This design was run with modified .lib files in place of the original ASAP7 PDK's. Gate delays, capacitances and power were changed (see the excerpt below), so these are not the results of the original ASAP7. The PDK's .lef, .gds and wire RC files are unchanged.

File: src/rtl/mcs4_ram_bank.sv
// One bank of MCS-4 style RAM chips (4002-like): main/status characters and output ports,
// driven by the CPU bus phases, plus a side-band debug port for main memory.
module mcs4_ram_bank #(
    parameter int BANK_SEL      = 0,
    parameter int NUM_CHIPS     = 4,
    parameter int REGS_PER_CHIP = 4
) (
    input  logic                   clk,
    input  logic                   rst_n,
    input  logic                   sync,
    input  logic [3:0]             cm_ram,
    input  logic [3:0]             dbus_in,
    output logic [3:0]             dbus_out,
    output logic                   dbus_oe,
    output logic [4*NUM_CHIPS-1:0] io_out,
    input  logic                   dbg_req,
    input  logic                   dbg_we,
    input  logic [7:0]             dbg_addr,
    input  logic [3:0]             dbg_wdata,
    output logic                   dbg_ack,
    output logic [3:0]             dbg_rdata
);

    localparam logic [2:0] PH_M2    = 3'd4;
    localparam logic [2:0] PH_X1    = 3'd5;
    localparam logic [2:0] PH_X2    = 3'd6;
    localparam logic [2:0] PH_X3    = 3'd7;
    localparam logic [2:0] CHIP_LIM = 3'(NUM_CHIPS);
    localparam logic [2:0] REG_LIM  = 3'(REGS_PER_CHIP);
    localparam logic [3:0] BANK_MASK = 4'(1 << BANK_SEL);

    logic [2:0]             phase_q, phase_d;
    logic                   locked_q, locked_d;
    logic                   cmd_valid_q, cmd_valid_d;
    logic                   src_valid_q, src_valid_d;
    logic [7:0]             addr_q, addr_d;
    logic [3:0]             opa_q, opa_d;
    logic [3:0]             main_q   [4][4][16];
    logic [3:0]             main_d   [4][4][16];
    logic [3:0]             status_q [4][4][4];
    logic [3:0]             status_d [4][4][4];
    logic [4*NUM_CHIPS-1:0] io_q, io_d;
    logic [3:0]             dbus_out_q, dbus_out_d;
    logic                   dbus_oe_q, dbus_oe_d;
    logic                   dbg_ack_q, dbg_ack_d;
    logic [3:0]             dbg_rdata_q, dbg_rdata_d;

    logic       cm_sel;
    logic       cpu_sel;
    logic       cpu_hit;
    logic       cpu_is_read;
    logic [3:0] cpu_rdata;
    logic       dbg_sel;
    logic       dbg_svc;

    function automatic logic addr_in_range(input logic [7:0] a);
        return ({1'b0, a[7:6]} < CHIP_LIM) && ({1'b0, a[5:4]} < REG_LIM);
    endfunction

    assign cm_sel      = |(cm_ram & BANK_MASK);
    assign cpu_sel     = addr_in_range(addr_q);
    assign cpu_hit     = cmd_valid_q && cpu_sel;
    assign cpu_is_read = (opa_q == 4'h8) || (opa_q == 4'h9) || (opa_q == 4'hB) ||
                         (opa_q[3:2] == 2'b11);
    assign cpu_rdata   = (opa_q[3:2] == 2'b11) ? status_q[addr_q[7:6]][addr_q[5:4]][opa_q[1:0]]
                                               : main_q[addr_q[7:6]][addr_q[5:4]][addr_q[3:0]];
    assign dbg_sel     = addr_in_range(dbg_addr);

    // Debug handshake: dbg_req with its address/data is held until dbg_ack; the request is
    // serviced in the first cycle that is not X2 and dbg_ack (with dbg_rdata) follows for one cycle.
    assign dbg_svc     = dbg_req && !dbg_ack_q && (phase_q != PH_X2);

    always_comb begin
        phase_d     = sync ? 3'd0 : phase_q + 3'd1;
        locked_d    = locked_q | sync;
        cmd_valid_d = cmd_valid_q;
        src_valid_d = src_valid_q;
        addr_d      = addr_q;
        opa_d       = opa_q;
        main_d      = main_q;
        status_d    = status_q;
        io_d        = io_q;
        dbus_out_d  = 4'h0;
        dbus_oe_d   = 1'b0;
        dbg_ack_d   = dbg_svc;
        dbg_rdata_d = dbg_rdata_q;

        if (locked_q) begin
            case (phase_q)
                PH_M2: begin
                    cmd_valid_d = cm_sel;
                    opa_d       = dbus_in;
                end
                // Read data is captured at the end of X1 so the bus is driven for exactly X2.
                PH_X1: begin
                    if (cpu_hit && cpu_is_read) begin
                        dbus_oe_d  = 1'b1;
                        dbus_out_d = cpu_rdata;
                    end
                end
                PH_X2: begin
                    src_valid_d = cm_sel;
                    if (cm_sel) addr_d[7:4] = dbus_in;
                    if (cpu_hit) begin
                        case (opa_q)
                            4'h0: main_d[addr_q[7:6]][addr_q[5:4]][addr_q[3:0]] = dbus_in;
                            4'h1: begin
                                for (int k = 0; k < NUM_CHIPS; k++) begin
                                    if (addr_q[7:6] == 2'(k)) io_d[4*k +: 4] = dbus_in;
                                end
                            end
                            4'h4, 4'h5, 4'h6, 4'h7:
                                status_d[addr_q[7:6]][addr_q[5:4]][opa_q[1:0]] = dbus_in;
                            default: ;
                        endcase
                    end
                end
                PH_X3: begin
                    if (src_valid_q) addr_d[3:0] = dbus_in;
                end
                default: ;
            endcase
        end

        if (dbg_svc) begin
            if (dbg_we) begin
                if (dbg_sel) main_d[dbg_addr[7:6]][dbg_addr[5:4]][dbg_addr[3:0]] = dbg_wdata;
            end else begin
                dbg_rdata_d = dbg_sel ? main_q[dbg_addr[7:6]][dbg_addr[5:4]][dbg_addr[3:0]] : 4'h0;
            end
        end
    end

    always_ff @(posedge clk or negedge rst_n) begin
        if (!rst_n) begin
            phase_q     <= 3'd0;
            locked_q    <= 1'b0;
            cmd_valid_q <= 1'b0;
            src_valid_q <= 1'b0;
            addr_q      <= 8'h00;
            opa_q       <= 4'h0;
            io_q        <= '0;
            dbus_out_q  <= 4'h0;
            dbus_oe_q   <= 1'b0;
            dbg_ack_q   <= 1'b0;
            dbg_rdata_q <= 4'h0;
            for (int c = 0; c < 4; c++) begin
                for (int r = 0; r < 4; r++) begin
                    for (int i = 0; i < 16; i++) main_q[c][r][i] <= 4'h0;
                    for (int s = 0; s < 4; s++) status_q[c][r][s] <= 4'h0;
                end
            end
        end else begin
            phase_q     <= phase_d;
            locked_q    <= locked_d;
            cmd_valid_q <= cmd_valid_d;
            src_valid_q <= src_valid_d;
            addr_q      <= addr_d;
            opa_q       <= opa_d;
            io_q        <= io_d;
            dbus_out_q  <= dbus_out_d;
            dbus_oe_q   <= dbus_oe_d;
            dbg_ack_q   <= dbg_ack_d;
            dbg_rdata_q <= dbg_rdata_d;
            main_q      <= main_d;
            status_q    <= status_d;
        end
    end

    assign dbus_out  = dbus_out_q;
    assign dbus_oe   = dbus_oe_q;
    assign io_out    = io_q;
    assign dbg_ack   = dbg_ack_q;
    assign dbg_rdata = dbg_rdata_q;

endmodule

File: config.mk
export PLATFORM = asap7
export DESIGN_NAME = mcs4_ram_bank
export DESIGN_NICKNAME = d
export VERILOG_FILES = /design/src/rtl/mcs4_ram_bank.sv
export SDC_FILE = /design/constraint.sdc
export NUM_CORES = 2
export LEC_CHECK = 0
export ABC_CLOCK_PERIOD_IN_PS = 680
export BC_NLDM_LIB_FILES = /design/modified/asap7sc7p5t_AO_RVT_FF_nldm_211120.lib /design/modified/asap7sc7p5t_INVBUF_RVT_FF_nldm_220122.lib /design/modified/asap7sc7p5t_OA_RVT_FF_nldm_211120.lib /design/modified/asap7sc7p5t_SIMPLE_RVT_FF_nldm_211120.lib /design/modified/asap7sc7p5t_SEQ_RVT_FF_nldm_220123.lib
export BUFFER_PORTS_ARGS = -buffer_cell BUFx2_ASAP7_75t_R
export CAP_MARGIN = 40
export CORE_ASPECT_RATIO = 1.2
export CORE_UTILIZATION = 55
export CORNER = BC
export CTS_CLUSTER_DIAMETER = 10
export CTS_CLUSTER_SIZE = 16
export DETAILED_ROUTE_END_ITERATION = 16
export PLACE_DENSITY = 0.73
export SETUP_SLACK_MARGIN = 50.0
export SLEW_MARGIN = 20
export SYNTH_ARGS = -nofsm -noshare
export SYNTH_HDL_FRONTEND = slang
export SYNTH_SLANG_ARGS = --single-unit
File: constraint.sdc
# times in ps, capacitances in fF
create_clock -name clk -period 680 [get_ports clk]
set_input_delay 102 -clock clk [delete_from_list [all_inputs] [get_ports clk]]
set_output_delay 102 -clock clk [all_outputs]
set_load 0.5 [all_outputs]
File: asap7_excerpts/config.mk
# Some lines of asap7/config.mk
# The design's config.mk overrides what is set with ?=.
export DONT_USE_CELLS          = *x1p*_ASAP7* *xp*_ASAP7*
export DONT_USE_CELLS          += SDF* ICG*
export IO_PLACER_H             ?= M4
export IO_PLACER_V             ?= M5
export PLACE_DENSITY ?= 0.60
export MIN_ROUTING_LAYER       ?= M2
export MIN_CLK_ROUTING_LAYER   ?= M4
export MAX_ROUTING_LAYER       ?= M7
File: asap7_excerpts/tech.lef
# Some lines of asap7/lef/asap7_tech_1x_201209.lef
LAYER M2
  TYPE ROUTING ;
  DIRECTION HORIZONTAL ;
  WIDTH 0.018 ;
  PITCH 0.045 0.036 ;
END M2
LAYER M3
  TYPE ROUTING ;
  DIRECTION VERTICAL ;
  PITCH 0.036 ;
  WIDTH 0.018 ;
END M3
LAYER M4
  TYPE ROUTING ;
  DIRECTION HORIZONTAL ;
  PITCH 0.048 ;
  WIDTH 0.024 ;
END M4
LAYER M5
  TYPE ROUTING ;
  DIRECTION VERTICAL ;
  PITCH 0.048 ;
  WIDTH 0.024 ;
END M5
LAYER M6
  TYPE ROUTING ;
  DIRECTION HORIZONTAL ;
  PITCH 0.064 ;
  WIDTH 0.032 ;
END M6
LAYER M7
  TYPE ROUTING ;
  DIRECTION VERTICAL ;
  PITCH 0.064 ;
  WIDTH 0.032 ;
  TYPE ROUTING ;
  DIRECTION VERTICAL ;
END M7
# Some lines of asap7/lef/asap7sc7p5t_28_R_1x_220121a.lef
SITE asap7sc7p5t
  CLASS CORE ;
  SIZE 0.054 BY 0.270 ;
END asap7sc7p5t
File: asap7_excerpts/setRC.tcl
# Some lines of asap7/setRC.tcl
# Resistance in kohm and capacitance in fF, per um of wire. Final timing uses extracted values instead.
set_layer_rc -layer M2 -resistance 4.62311E-02 -capacitance 1.84542E-01
set_layer_rc -layer M3 -resistance 3.63251E-02 -capacitance 1.53955E-01
set_layer_rc -layer M4 -resistance 2.03083E-02 -capacitance 1.89434E-01
set_layer_rc -layer M5 -resistance 1.93005E-02 -capacitance 1.71593E-01
set_layer_rc -layer M6 -resistance 1.18619E-02 -capacitance 1.76146E-01
set_layer_rc -layer M7 -resistance 1.25311E-02 -capacitance 1.47030E-01
set_wire_rc -signal -resistance 3.23151E-02 -capacitance 1.73323E-01
set_wire_rc -clock -resistance 5.13971E-02 -capacitance 1.44549E-01
File: asap7_excerpts/modified/cells.lib
/* Modified .lib (not the original ASAP7 values) */
/* Excerpt of the modified library that the flow read. It holds, for a selection of cell families,
   the type with the most total area after synthesis. Some cells of the worst setup path after
   synthesis are included. Some of that path's arcs have their delay table, with only the index
   points near the path's slews and loads. Of an arc's conditions, only those that set its delay on
   the path are kept. Further tables are examples, with their first few index points only. All files
   have the units and conditions of the first. Everything else is left out. */
/* /design/modified/asap7sc7p5t_AO_RVT_FF_nldm_211120.lib (modified) */
library (asap7sc7p5t_AO_RVT_FF_nldm_211120) {
  delay_model : table_lookup;
  capacitive_load_unit (1,ff);
  leakage_power_unit : "1pW";
  time_unit : "1ps";
  voltage_unit : "1V";
  input_threshold_pct_fall : 50;
  input_threshold_pct_rise : 50;
  nom_voltage : 0.77;
  output_threshold_pct_fall : 50;
  output_threshold_pct_rise : 50;
  slew_lower_threshold_pct_fall : 10;
  slew_lower_threshold_pct_rise : 10;
  slew_upper_threshold_pct_fall : 90;
  slew_upper_threshold_pct_rise : 90;
  lu_table_template (delay_template_7x7_x1) {
    variable_1 : input_net_transition;
    variable_2 : total_output_net_capacitance;
  }
  cell (AO21x1_ASAP7_75t_R) {
    area : 0.08748;
    leakage_power () {
      value : 69.7128;
    }
    pin (Y) {
      direction : output;
      function : "(A1 * A2) + (B)";
      max_capacitance : 46.08;
      timing () {
        related_pin : "B";
        timing_sense : positive_unate;
        timing_type : combinational;
        when : "(!A1 * A2)";
        cell_rise (delay_template_7x7_x1) {
          index_1 ("5, 10, 20");
          index_2 ("0.72, 1.44");
          values ( \
            "6.92981, 8.36006", \
            "7.92731, 9.33873", \
            "9.34871, 10.7893" \
          );
        }
      }
    }
    pin (A1) {
      direction : input;
      capacitance : 0.527007;
    }
    pin (A2) {
      direction : input;
      capacitance : 0.539047;
    }
    pin (B) {
      direction : input;
      capacitance : 0.539294;
    }
  }
}
/* /design/modified/asap7sc7p5t_INVBUF_RVT_FF_nldm_220122.lib (modified) */
library (asap7sc7p5t_INVBUF_RVT_FF_nldm_211120) {
  lu_table_template (delay_template_7x7_x1) {
    variable_1 : input_net_transition;
    variable_2 : total_output_net_capacitance;
  }
  cell (BUFx2_ASAP7_75t_R) {
    area : 0.0729;
    leakage_power () {
      value : 73.9318;
    }
    pin (Y) {
      direction : output;
      function : "A";
      max_capacitance : 92.16;
      timing () {
        related_pin : "A";
        timing_sense : positive_unate;
        timing_type : combinational;
        cell_rise (delay_template_7x7_x1) {
          index_1 ("5, 10, 20, 40, 80");
          index_2 ("2.88, 5.76, 11.52");
          values ( \
            "10.7535, 13.6653, 19.1749", \
            "11.8441, 14.7577, 20.2663", \
            "13.7741, 16.6803, 22.1881", \
            "16.4606, 19.3764, 24.9368", \
            "19.9521, 22.936, 28.4552" \
          );
        }
      }
    }
    pin (A) {
      direction : input;
      capacitance : 0.640517;
    }
  }
  cell (BUFx3_ASAP7_75t_R) {
    area : 0.08748;
    pin (Y) {
      direction : output;
      function : "A";
      max_capacitance : 92.16;
      timing () {
        related_pin : "A";
        timing_sense : positive_unate;
        timing_type : combinational;
        cell_rise (delay_template_7x7_x1) {
          index_1 ("5, 10, 20");
          index_2 ("2.88, 5.76, 11.52, 23.04");
          values ( \
            "9.4222, 11.4796, 15.2531, 22.5537", \
            "10.4921, 12.5417, 16.3098, 23.6114", \
            "12.4215, 14.48, 18.2175, 25.5216" \
          );
        }
      }
    }
    pin (A) {
      direction : input;
      capacitance : 0.769799;
    }
  }
  cell (INVx1_ASAP7_75t_R) {
    area : 0.04374;
    leakage_power () {
      value : 18.9174;
    }
    pin (Y) {
      direction : output;
      function : "!A";
      max_capacitance : 46.08;
      timing () {
        related_pin : "A";
        timing_sense : negative_unate;
        timing_type : combinational;
        cell_rise (delay_template_7x7_x1) {
          index_1 ("5, 10, 20");
          index_2 ("0.72, 1.44");
          values ( \
            "3.86104, 5.32916", \
            "4.9598, 6.57931", \
            "6.51475, 8.66595" \
          );
        }
      }
    }
    pin (A) {
      direction : input;
      capacitance : 0.758925;
    }
  }
}
/* /design/modified/asap7sc7p5t_OA_RVT_FF_nldm_211120.lib (modified) */
library (asap7sc7p5t_OA_RVT_FF_nldm_211120) {
  lu_table_template (delay_template_7x7_x1) {
    variable_1 : input_net_transition;
    variable_2 : total_output_net_capacitance;
  }
  power_lut_template (power_template_7x7_x1) {
    variable_1 : input_transition_time;
    variable_2 : total_output_net_capacitance;
  }
  cell (OA211x2_ASAP7_75t_R) {
    area : 0.11664;
    leakage_power () {
      value : 67.0207;
    }
    pin (Y) {
      direction : output;
      function : "(A1 * B * C) + (A2 * B * C)";
      max_capacitance : 92.16;
      timing () {
        related_pin : "A1";
        timing_sense : positive_unate;
        timing_type : combinational;
        cell_rise (delay_template_7x7_x1) {
          index_1 ("5, 10");
          index_2 ("1.44, 2.88");
          values ( \
            "17.4231, 20.0191", \
            "18.7008, 21.2108" \
          );
        }
      }
      internal_power () {
        related_pin : "C";
        when : "(!A1 * A2 * B)";
        rise_power (power_template_7x7_x1) {
          index_1 ("5, 10");
          index_2 ("1.44, 2.88, 5.76");
          values ( \
            "0.333782, 0.342508, 0.355938", \
            "0.330687, 0.339117, 0.352663" \
          );
        }
      }
    }
    pin (A1) {
      direction : input;
      capacitance : 0.611518;
    }
    pin (A2) {
      direction : input;
      capacitance : 0.644573;
    }
    pin (B) {
      direction : input;
      capacitance : 0.493829;
    }
    pin (C) {
      direction : input;
      capacitance : 0.505405;
    }
  }
}
/* /design/modified/asap7sc7p5t_SIMPLE_RVT_FF_nldm_211120.lib (modified) */
library (asap7sc7p5t_SIMPLE_RVT_FF_nldm_250407) {
  lu_table_template (delay_template_7x7) {
    variable_1 : input_net_transition;
    variable_2 : total_output_net_capacitance;
  }
  power_lut_template (power_template_7x7) {
    variable_1 : input_transition_time;
    variable_2 : total_output_net_capacitance;
  }
  cell (AND2x2_ASAP7_75t_R) {
    area : 0.08748;
    pin (Y) {
      direction : output;
      function : "(A * B)";
      max_capacitance : 92.16;
      timing () {
        related_pin : "B";
        timing_sense : positive_unate;
        timing_type : combinational;
        cell_rise (delay_template_7x7) {
          index_1 ("10, 20, 40");
          index_2 ("1.44, 2.88");
          values ( \
            "13.7664, 15.9168", \
            "16.0596, 18.209", \
            "19.092, 21.2847" \
          );
        }
      }
    }
    pin (A) {
      direction : input;
      capacitance : 0.650356;
    }
    pin (B) {
      direction : input;
      capacitance : 0.663563;
    }
  }
  cell (AND3x1_ASAP7_75t_R) {
    area : 0.08748;
    cell_leakage_power : 45.1376;
    leakage_power () {
      value : 45.1376;
    }
    pin (Y) {
      direction : output;
      function : "(A * B * C)";
      max_capacitance : 46.08;
      timing () {
        related_pin : "C";
        timing_sense : positive_unate;
        timing_type : combinational;
        cell_rise (delay_template_7x7) {
          index_1 ("5, 10, 20");
          index_2 ("0.72, 1.44, 2.88");
          values ( \
            "14.7356, 16.9759, 20.8047", \
            "15.3114, 17.5477, 21.3787", \
            "16.3422, 18.586, 22.4273" \
          );
        }
      }
    }
    pin (A) {
      direction : input;
      capacitance : 0.75132;
    }
    pin (B) {
      direction : input;
      capacitance : 0.704314;
    }
    pin (C) {
      direction : input;
      capacitance : 0.74223;
    }
  }
  cell (NAND2x1_ASAP7_75t_R) {
    area : 0.08748;
    cell_leakage_power : 46.7346;
    leakage_power () {
      value : 46.7346;
    }
    pin (Y) {
      direction : output;
      function : "(!A) + (!B)";
      max_capacitance : 46.08;
      timing () {
        related_pin : "A";
        timing_sense : negative_unate;
        timing_type : combinational;
        cell_rise (delay_template_7x7) {
          index_1 ("5, 10");
          index_2 ("0.72, 1.44, 2.88");
          values ( \
            "8.37534, 10.5378, 14.7412", \
            "10.1455, 12.3209, 16.5529" \
          );
        }
      }
      internal_power () {
        related_pin : "B";
        rise_power (power_template_7x7) {
          index_1 ("5, 10");
          index_2 ("0.72, 1.44, 2.88");
          values ( \
            "0.450646, 0.492702, 0.531182", \
            "0.411016, 0.447504, 0.489944" \
          );
        }
      }
    }
    pin (A) {
      direction : input;
      capacitance : 1.18688;
    }
    pin (B) {
      direction : input;
      capacitance : 1.1886;
    }
  }
  cell (NOR2x1_ASAP7_75t_R) {
    area : 0.08748;
    cell_leakage_power : 28.4412;
    leakage_power () {
      value : 28.4412;
    }
    pin (Y) {
      direction : output;
      function : "(!A * !B)";
      max_capacitance : 46.08;
      timing () {
        related_pin : "A";
        timing_sense : negative_unate;
        timing_type : combinational;
        cell_rise (delay_template_7x7) {
          index_1 ("5, 10");
          index_2 ("0.72, 1.44");
          values ( \
            "5.49154, 7.02048", \
            "6.47794, 8.05568" \
          );
        }
      }
    }
    pin (A) {
      direction : input;
      capacitance : 1.05676;
    }
    pin (B) {
      direction : input;
      capacitance : 1.07106;
    }
  }
  cell (OR3x1_ASAP7_75t_R) {
    area : 0.08748;
    cell_leakage_power : 37.1314;
    leakage_power () {
      value : 37.1314;
    }
    pin (Y) {
      direction : output;
      function : "(A) + (B) + (C)";
      max_capacitance : 46.08;
      timing () {
        related_pin : "A";
        timing_sense : positive_unate;
        timing_type : combinational;
        cell_rise (delay_template_7x7) {
          index_1 ("5, 10");
          index_2 ("0.72, 1.44, 2.88");
          values ( \
            "6.49059, 7.84297, 10.3778", \
            "7.40493, 8.75901, 11.2987" \
          );
        }
      }
    }
    pin (A) {
      direction : input;
      capacitance : 0.555641;
    }
    pin (B) {
      direction : input;
      capacitance : 0.521209;
    }
    pin (C) {
      direction : input;
      capacitance : 0.549328;
    }
  }
  cell (TIEHIx1_ASAP7_75t_R) {
    area : 0.04374;
    cell_leakage_power : 0.527556;
    leakage_power () {
      value : 0.527556;
    }
    pin (H) {
      direction : output;
      function : "1";
    }
  }
  cell (XNOR2x2_ASAP7_75t_R) {
    area : 0.16038;
    cell_leakage_power : 86.4444;
    leakage_power () {
      value : 86.4444;
    }
    pin (Y) {
      direction : output;
      function : "(A * B) + (!A * !B)";
      max_capacitance : 92.16;
      timing () {
        related_pin : "A";
        timing_sense : non_unate;
        timing_type : combinational;
        cell_rise (delay_template_7x7) {
          index_1 ("5, 10");
          index_2 ("1.44, 2.88");
          values ( \
            "21.7721, 24.1528", \
            "22.9852, 25.3717" \
          );
        }
      }
    }
    pin (A) {
      direction : input;
      capacitance : 1.21211;
    }
    pin (B) {
      direction : input;
      capacitance : 1.13606;
    }
  }
}
/* /design/modified/asap7sc7p5t_SEQ_RVT_FF_nldm_220123.lib (modified) */
library (asap7sc7p5t_SEQ_RVT_FF_nldm_220123) {
  lu_table_template (delay_template_7x7) {
    variable_1 : input_net_transition;
    variable_2 : total_output_net_capacitance;
  }
  power_lut_template (passive_power_template_7x1) {
    variable_1 : input_transition_time;
  }
  cell (DFFASRHQNx1_ASAP7_75t_R) {
    area : 0.37908;
    leakage_power () {
      value : 198.298;
    }
    pin (QN) {
      direction : output;
      function : "IQN";
      max_capacitance : 46.08;
      timing () {
        related_pin : "CLK";
        timing_sense : non_unate;
        timing_type : rising_edge;
        cell_rise (delay_template_7x7) {
          index_1 ("5, 10, 20");
          index_2 ("0.72, 1.44");
          values ( \
            "34.7273, 38.0473", \
            "36.1515, 39.4809", \
            "38.6968, 42.0266" \
          );
        }
      }
    }
    pin (CLK) {
      direction : input;
      capacitance : 0.488057;
      internal_power () {
        when : "(!D * !RESETN * !SETN * !QN)";
        rise_power (passive_power_template_7x1) {
          index_1 ("5, 10");
          values ( \
            "0.44823, 0.441744" \
          );
        }
      }
    }
    pin (D) {
      direction : input;
      capacitance : 0.604726;
    }
    pin (RESETN) {
      direction : input;
      capacitance : 0.778822;
    }
    pin (SETN) {
      direction : input;
      capacitance : 1.12953;
    }
    ff (IQN,IQNN) {
      clear : "!SETN";
      clocked_on : "CLK";
      next_state : "!D";
      preset : "!RESETN";
    }
  }
}
(results with the modified .lib)
---- After elaboration in Yosys (flattened, before gate mapping) ----
Cells that the tools add are included.
cells by class
  add/subtract/negate cells ............... 1
  magnitude comparators ................... 14
  muxes and demuxes ....................... 62
  equal/unequal tests ..................... 17
  reductions and logical operators ........ 27
  bitwise operators ....................... 9
operators by type and width
  operator                                                              count
  1024-bit 2-to-1 mux                                                   6
  1024-bit bitwise mux                                                  2
  256-bit 2-to-1 mux                                                    6
  256-bit binary-select mux with 2-bit select                           2
  256-bit demux with 2-bit select                                       2
  64-bit 2-to-1 mux                                                     9
  64-bit binary-select mux with 2-bit select                            3
  64-bit demux with 2-bit select                                        3
  256-bit bitwise mux                                                   1
  4-bit 2-to-1 mux                                                      13
  16-bit 2-to-1 mux                                                     3
  16-bit binary-select mux with 2-bit select                            1
  4-bit binary-select mux with 4-bit select                             2
  16-bit demux with 2-bit select                                        1
  4-bit demux with 4-bit select                                         2
  5-bit AND reduction                                                   4
  4-bit by 3-bit == test with 1-bit output, second input constant       4
  3-bit >= comparator, second input constant                            5
  3-bit by 1-bit < comparator with 1-bit output, second input constant  5
  2-bit NOT with 3-bit output                                           5
  3-bit == test, second input constant                                  4
  4-bit == test, second input constant                                  3
  5-bit >= comparator, second input constant                            2
  1-bit logical AND                                                     10
  other kinds (21)                                                      32
storage, ports and cells
  register bits ........................... 1,324

---- Depth between registers and ports, before layout ----
  depth after elaboration ................. 17
  gate-level depth with buffers ........... 13
  depth with buffers taken out ............ 8

---- Least setup slack after synthesis ----
No wires, ideal clock.
  path type ............................... input to register
  start ................................... in dbg_addr[7]
  end ..................................... reg main_q[268] (netlist name)
  setup time .............................. 13.6 ps
  data required time ...................... 666.4 ps
  cell stages on the path ................. 11
  slack ................................... 399.3 ps
  arrival time ............................ 267.0 ps
  path through ............................ BUFx3 > BUFx2 > BUFx2 > AND2x2 > AND3x1 > BUFx2 > BUFx3 > BUFx2 > BUFx2 > AND3x1 > AO21x1
RTL lines
  item                  RTL line  text
  from (decl)           18        input logic [7:0] dbg_addr,
  to (signal assigned)  165       main_q <= main_d;
  to (decl)             38        logic [3:0] main_q [4][4][16];

---- Worst setup path after layout ----
  start ................................... reg addr_q[6]
  end ..................................... reg main_q[113] (netlist name)
between the ends
  cells in the longest elaborated chain, start to end .. 13
ends and longest elaborated chain
  item                                                                                                               RTL line  text
  from (decl)                                                                                                        36        logic [7:0] addr_q, addr_d;
  from (signal assigned)                                                                                             158       addr_q <= addr_d;
  2-bit NOT with 3-bit output (implied by the code) (*)                                                              106       4'h0: main_d[addr_q[7:6]][addr_q[5:4]][addr_q[3:0]] = dbus_in;
  3-bit >= comparator (implied by the code) / 3-bit by 1-bit < comparator with 1-bit output (equally long branches)  106
  1-bit logical AND (implied by the code)                                                                            106
  256-bit 2-to-1 mux (implied by the code)                                                                           106
  256-bit demux with 2-bit select (*)                                                                                106
  1024-bit bitwise mux (*)                                                                                           106
  1024-bit 2-to-1 mux (*)                                                                                            105       case (opa_q)
  1024-bit 2-to-1 mux (*)                                                                                            104       if (cpu_hit) begin
  1024-bit 2-to-1 mux (*)                                                                                            89        case (phase_q)
  1024-bit 2-to-1 mux (*)                                                                                            88        if (locked_q) begin
  1024-bit bitwise mux                                                                                               127       if (dbg_sel) main_d[dbg_addr[7:6]][dbg_addr[5:4]][dbg_addr[3:0]] = dbg_wdata;
  1024-bit 2-to-1 mux                                                                                                126       if (dbg_we) begin
  1024-bit 2-to-1 mux (*)                                                                                            125       if (dbg_svc) begin
Mark *: on every way between the ends. The rest lies on a longest branch, timed or not.
A chain may end at the register's enable or synchronous reset.

---- Use of the excerpt's cells after synthesis ----
cells by type
  cell                           count   area (µm²)
  DFFASRHQNx1                    1,324   501.902
  OA211x2                        1,628   189.890
  NAND2x1                        1,949   170.499
  AO21x1                         1,024   89.580
  BUFx2                          1,021   74.431
  INVx1                          1,076   47.064
  AND3x1                         404     35.342
  AND2x2                         271     23.707
  OR3x1                          242     21.170
  NOR2x1                         236     20.645
  BUFx3                          65      5.686
  XNOR2x2                        1       0.160
  TIEHIx1                        1       0.044
  types not in the excerpt (25)  1,665   202.298
  all cells                      10,907  1,382.417

---- Worst setup path after synthesis, arc by arc ----
No wires, ideal clock.
start of the path
  path type ............................... input to register
  input arrival ........................... 102.0 ps
arcs
  cell    arc     edges         slew at the input (ps)  load (fF)  arc delay (ps)
  BUFx3   A -> Y  rise -> rise  0.0                     3.45       8.8
  BUFx2   A -> Y  rise -> rise  7.2                     7.63       15.9
  BUFx2   A -> Y  rise -> rise  18.1                    7.36       17.8
  AND2x2  B -> Y  rise -> rise  17.6                    1.18       15.1
  AND3x1  C -> Y  rise -> rise  6.8                     0.64       14.7
  BUFx2   A -> Y  rise -> rise  7.5                     6.60       15.0
  BUFx3   A -> Y  rise -> rise  15.9                    11.32      17.3
  BUFx2   A -> Y  rise -> rise  18.2                    8.91       19.3
  BUFx2   A -> Y  rise -> rise  20.8                    7.42       18.4
  AND3x1  C -> Y  rise -> rise  17.8                    0.53       15.5
  AO21x1  B -> Y  rise -> rise  7.1                     0.60       7.1
end of the path
  arrival time ............................ 267.0 ps
  data required time ...................... 666.4 ps
  slack ................................... 399.3 ps

(results with the modified .lib)
==> implementation parameters <==
Parameter                              Value

Die
  Core Area    0.00251 mm^2
  Die Outline Area    around 0.0027 mm^2
  Row cnt    roughly 200
  Initial cell density of the core    0.551
  Vertical die dimension    56.9 um
  Number of top-level design ports    51
  Horiz. Die Dim    47.8 um

Clock tree
  Reg clk slew, reported paths    11 ps
  Clock Tree Buf Depth    3
  Number of buffers inserted to repair setup after CTS    0
  CTS hold repair buffers    0
  Number of buffers created by CTS    97
  Resized Gates After CTS    0
  H-tree depth reported by CTS    3
  Clock latency on the worst-skew pair    74 ps
  CTS Sinks    between 1k and 1.5k
  Root Buffer    BUFx16f_ASAP7_75t_R
  Clock tree from TritonCTS    built

Setup path
  Most Frequent Cell on Critical Path    BUFx6f_ASAP7_75t_R
  Slowest stage cell on the critical path    DFFASRHQNx1_ASAP7_75t_R
  Crit path largest cell delay    79 ps
  Bufs and invs on worst path    3
  Max FO, Critical Path    87
  Number of cells on the worst reg-to-reg path    8
  Critical path's top delay family    simple AND/OR/NAND/NOR gates
  Required time worst endpoint    around 730 ps
  FF-to-FF setup slack    125 ps
  Critical path startpoint category    register
  Cell-by-cell listing of the critical path    BUFx6f, BUFx16f, NOR2x1, AND3x4, BUFx6f, NAND2x1, OA211x2, AO21x1
  Category of the most critical setup path    register to register
  R2r endpoint    main_q[113]$_DFF_PN0_
  Crit path DAT    606 ps
  Capturing element type of the critical path    register
  Worst reg2reg path startpoint    addr_q[6]$_DFFE_PN0P_

STA
  Actual transition at the worst max-transition pin    350 ps
  Number of failing hold endpoints at the final stage    0
  Worst setup skew after layout    13.8 ps
  Unrepaired setup endpoints after global routing    false
  Setup TNS    0 ps
  Final setup violation count    0
  Fmax    1.80 GHz
  Headroom to the max-slew limit    -0.0930
  Minimum period implied by the final worst setup slack    555 ps
  Final Max Slew Viols    63
  Final clock period utilization by the worst path    0.817

Global route
  Total routing resource utilization after global routing    0.216
  Via count of the first global-routing pass    102k
  Global-route congestion overflow total    0
  First-pass GRT wire length    69.5 mm
  Largest net degree at the start of global routing    124

Worst hold path
  Hold crit path type    register to register
  Destination of the worst hold path    main_q[741]$_DFF_PN0_
  Launch instance of the worst min-delay path    main_q[741]$_DFF_PN0_
  Hold Path Cell Cnt    1

Layout
  # nets final    around 12k
  Count of inserted antenna diode cells    0
  Most frequent cells in the layout    NAND2x1_ASAP7_75t_R, OA211x2_ASAP7_75t_R, DFFASRHQNx1_ASAP7_75t_R, TIEHIx1_ASAP7_75t_R, INVx1_ASAP7_75t_R
  Register cell area after layout    502 um^2
  Util after Layout    0.581
  Fraction of final layout cells with drive strength greater than 1    0.276
  Final standard cell count with taps included and fillers excluded    12.0k
  Leading cell type in the layout, fill and taps excluded    NAND2x1_ASAP7_75t_R
  Multi-input logic area    751 um^2
  Area overhead of the layout relative to synthesis    5.27%
  FILL cells    ~13k

Detailed routing
  Initial DRC count    4772
  Wire length after detailed routing    51.2 mm
  Antenna-violating nets left    0
  Detailed-route wire length per cell    4.26 um
  DRC viols    0
  Via count    123k
  Detailed-route vias per instance    10.3
  Number of optimization iterations in the first detailed-route pass    5

Synthesis
  Dominant register cell in the synthesized netlist    DFFASRHQNx1_ASAP7_75t_R
  Average cell area after synthesis    0.127 um^2
  Synthesized instance count    10.9k
  Number of storage elements in the synthesis netlist    approximately 1.3k
  Combined area of all synthesized cells    between 0.001 and 0.0015 mm^2
  Share of synthesized registers carrying an async set or reset    1.00
  Part of the Yosys area used for sequential elements    0.363
  Number of library cell types mapped by synthesis    38
  YS warnings    1

Outcome
  Violated checks    max-slew violations
  Run status    finished with violations

Power and ir drop
  Overall power of the completed layout    about 10 mW
  Maximum resistive drop on vdd    4.52 mV
  Static Leak    649 nW
  Power Density    slightly above 7000 mW/mm^2

Place
  Gpl congestion    approximately 0.67
  Half-perimeter wire length after placement    32.0 mm
  Number of instances in the placed design    11.9k
  Number of port buffers    47

Job
  Max-cap violations    0
-- per-layer routing --
metal  global-route usage  up-vias  routed length [um]
M3                  0.439    15800               24400
M4                 0.0993     2347               10300
M1                      -    38600                   -
M5                  0.100      134                4060
M2                  0.426    66500               12300
M6               0.000317        2                 132
M7                      0        -                   0
-- per-stage QoR --
stage | area (um^2) | worst slack, ps | hold WS, ps
floorplan | 1440 | 399 | 32.2
global placement | 1390 | 229 | 34.5
detailed placement | 1400 | 233 | 34.6
CTS | 1450 | 233 | 21.8
global route | 1460 | 171 | 33.4
finish | 1460 | 125 | 35.7
-- cells by family (layout without fill, tap and decap cells) --
logic type | count (synthesis) | after routing | share of synthesized area
simple gates | 3291 | 3291 | 0.210
flops | 1324 | 1324 | 0.363
compound gates | 4104 | 4104 | 0.332
other cells | 1 | 1324 | 0.0000316
xor+xnor | 2 | 2 | 0.000232
buf+inv | 2185 | 1463 | 0.0943
-- report_power, final --
| group | switching, mW | internal, mW |
|---|---|---|
| Sequential | 0.115 | 2.68 |
| Clock | 1.21 | 3.63 |
| Combinational | 1.43 | 1.35 |
| Total | 2.75 | 7.66 |
-- cells in the mapped netlist, drive strengths merged (140+ instances only) --
cell type	number	share of area
NOR2	236	0.015
INV	1076	0.034
AO21	1024	0.065
BUF	1109	0.060
NAND2	1949	0.12
OA21	561	0.041
OA33	182	0.019
AOI21	140	0.012
DFFASRHQN	1324	0.36
OR3	242	0.015
AO221	294	0.031
AND3	404	0.026
OA211	1628	0.14
AND2	272	0.017
-- sequential cells by signal, summed over array words and instances, names as in the netlist --
name / count
main_q: 1024
cmd_valid_q: 1
dbg_rdata: 4
opa_q: 4
src_valid_q: 1
addr_q: 8
io_out: 16
status_q: 256
locked_q: 1
phase_q: 3
dbus_oe: 1
dbg_ack: 1
dbus_out: 4
-- area by class of cell --
class,instances,area share
tie cells,1324,0.0398
repair buffers,263,0.0244
clock inverters,17,0.00158
inverters,1076,0.0325
flip-flops and latches,1324,0.345
multi-input cells,7397,0.516
well taps,508,0.0102
clock buffers,107,0.0307
-- worst max path at each step --
stage          slack, ps               endpoint                  start  depth (start not counted)
2_1_floorplan        399  main_q[268]$_DFF_PN0_            dbg_addr[7]                         11
3_3_place_gp         229  main_q[113]$_DFF_PN0_  addr_q[6]$_DFFE_PN0P_                          7
3_5_place_dp         233  main_q[921]$_DFF_PN0_            dbg_addr[7]                          7
4_1_cts              233  dbus_out[3]$_DFF_PN0_  addr_q[6]$_DFFE_PN0P_                         11
5_1_grt              171  main_q[113]$_DFF_PN0_  addr_q[6]$_DFFE_PN0P_                          8
6_report             125  main_q[113]$_DFF_PN0_  addr_q[6]$_DFFE_PN0P_                          8
Note: power is estimated with default switching activity, not from simulation.
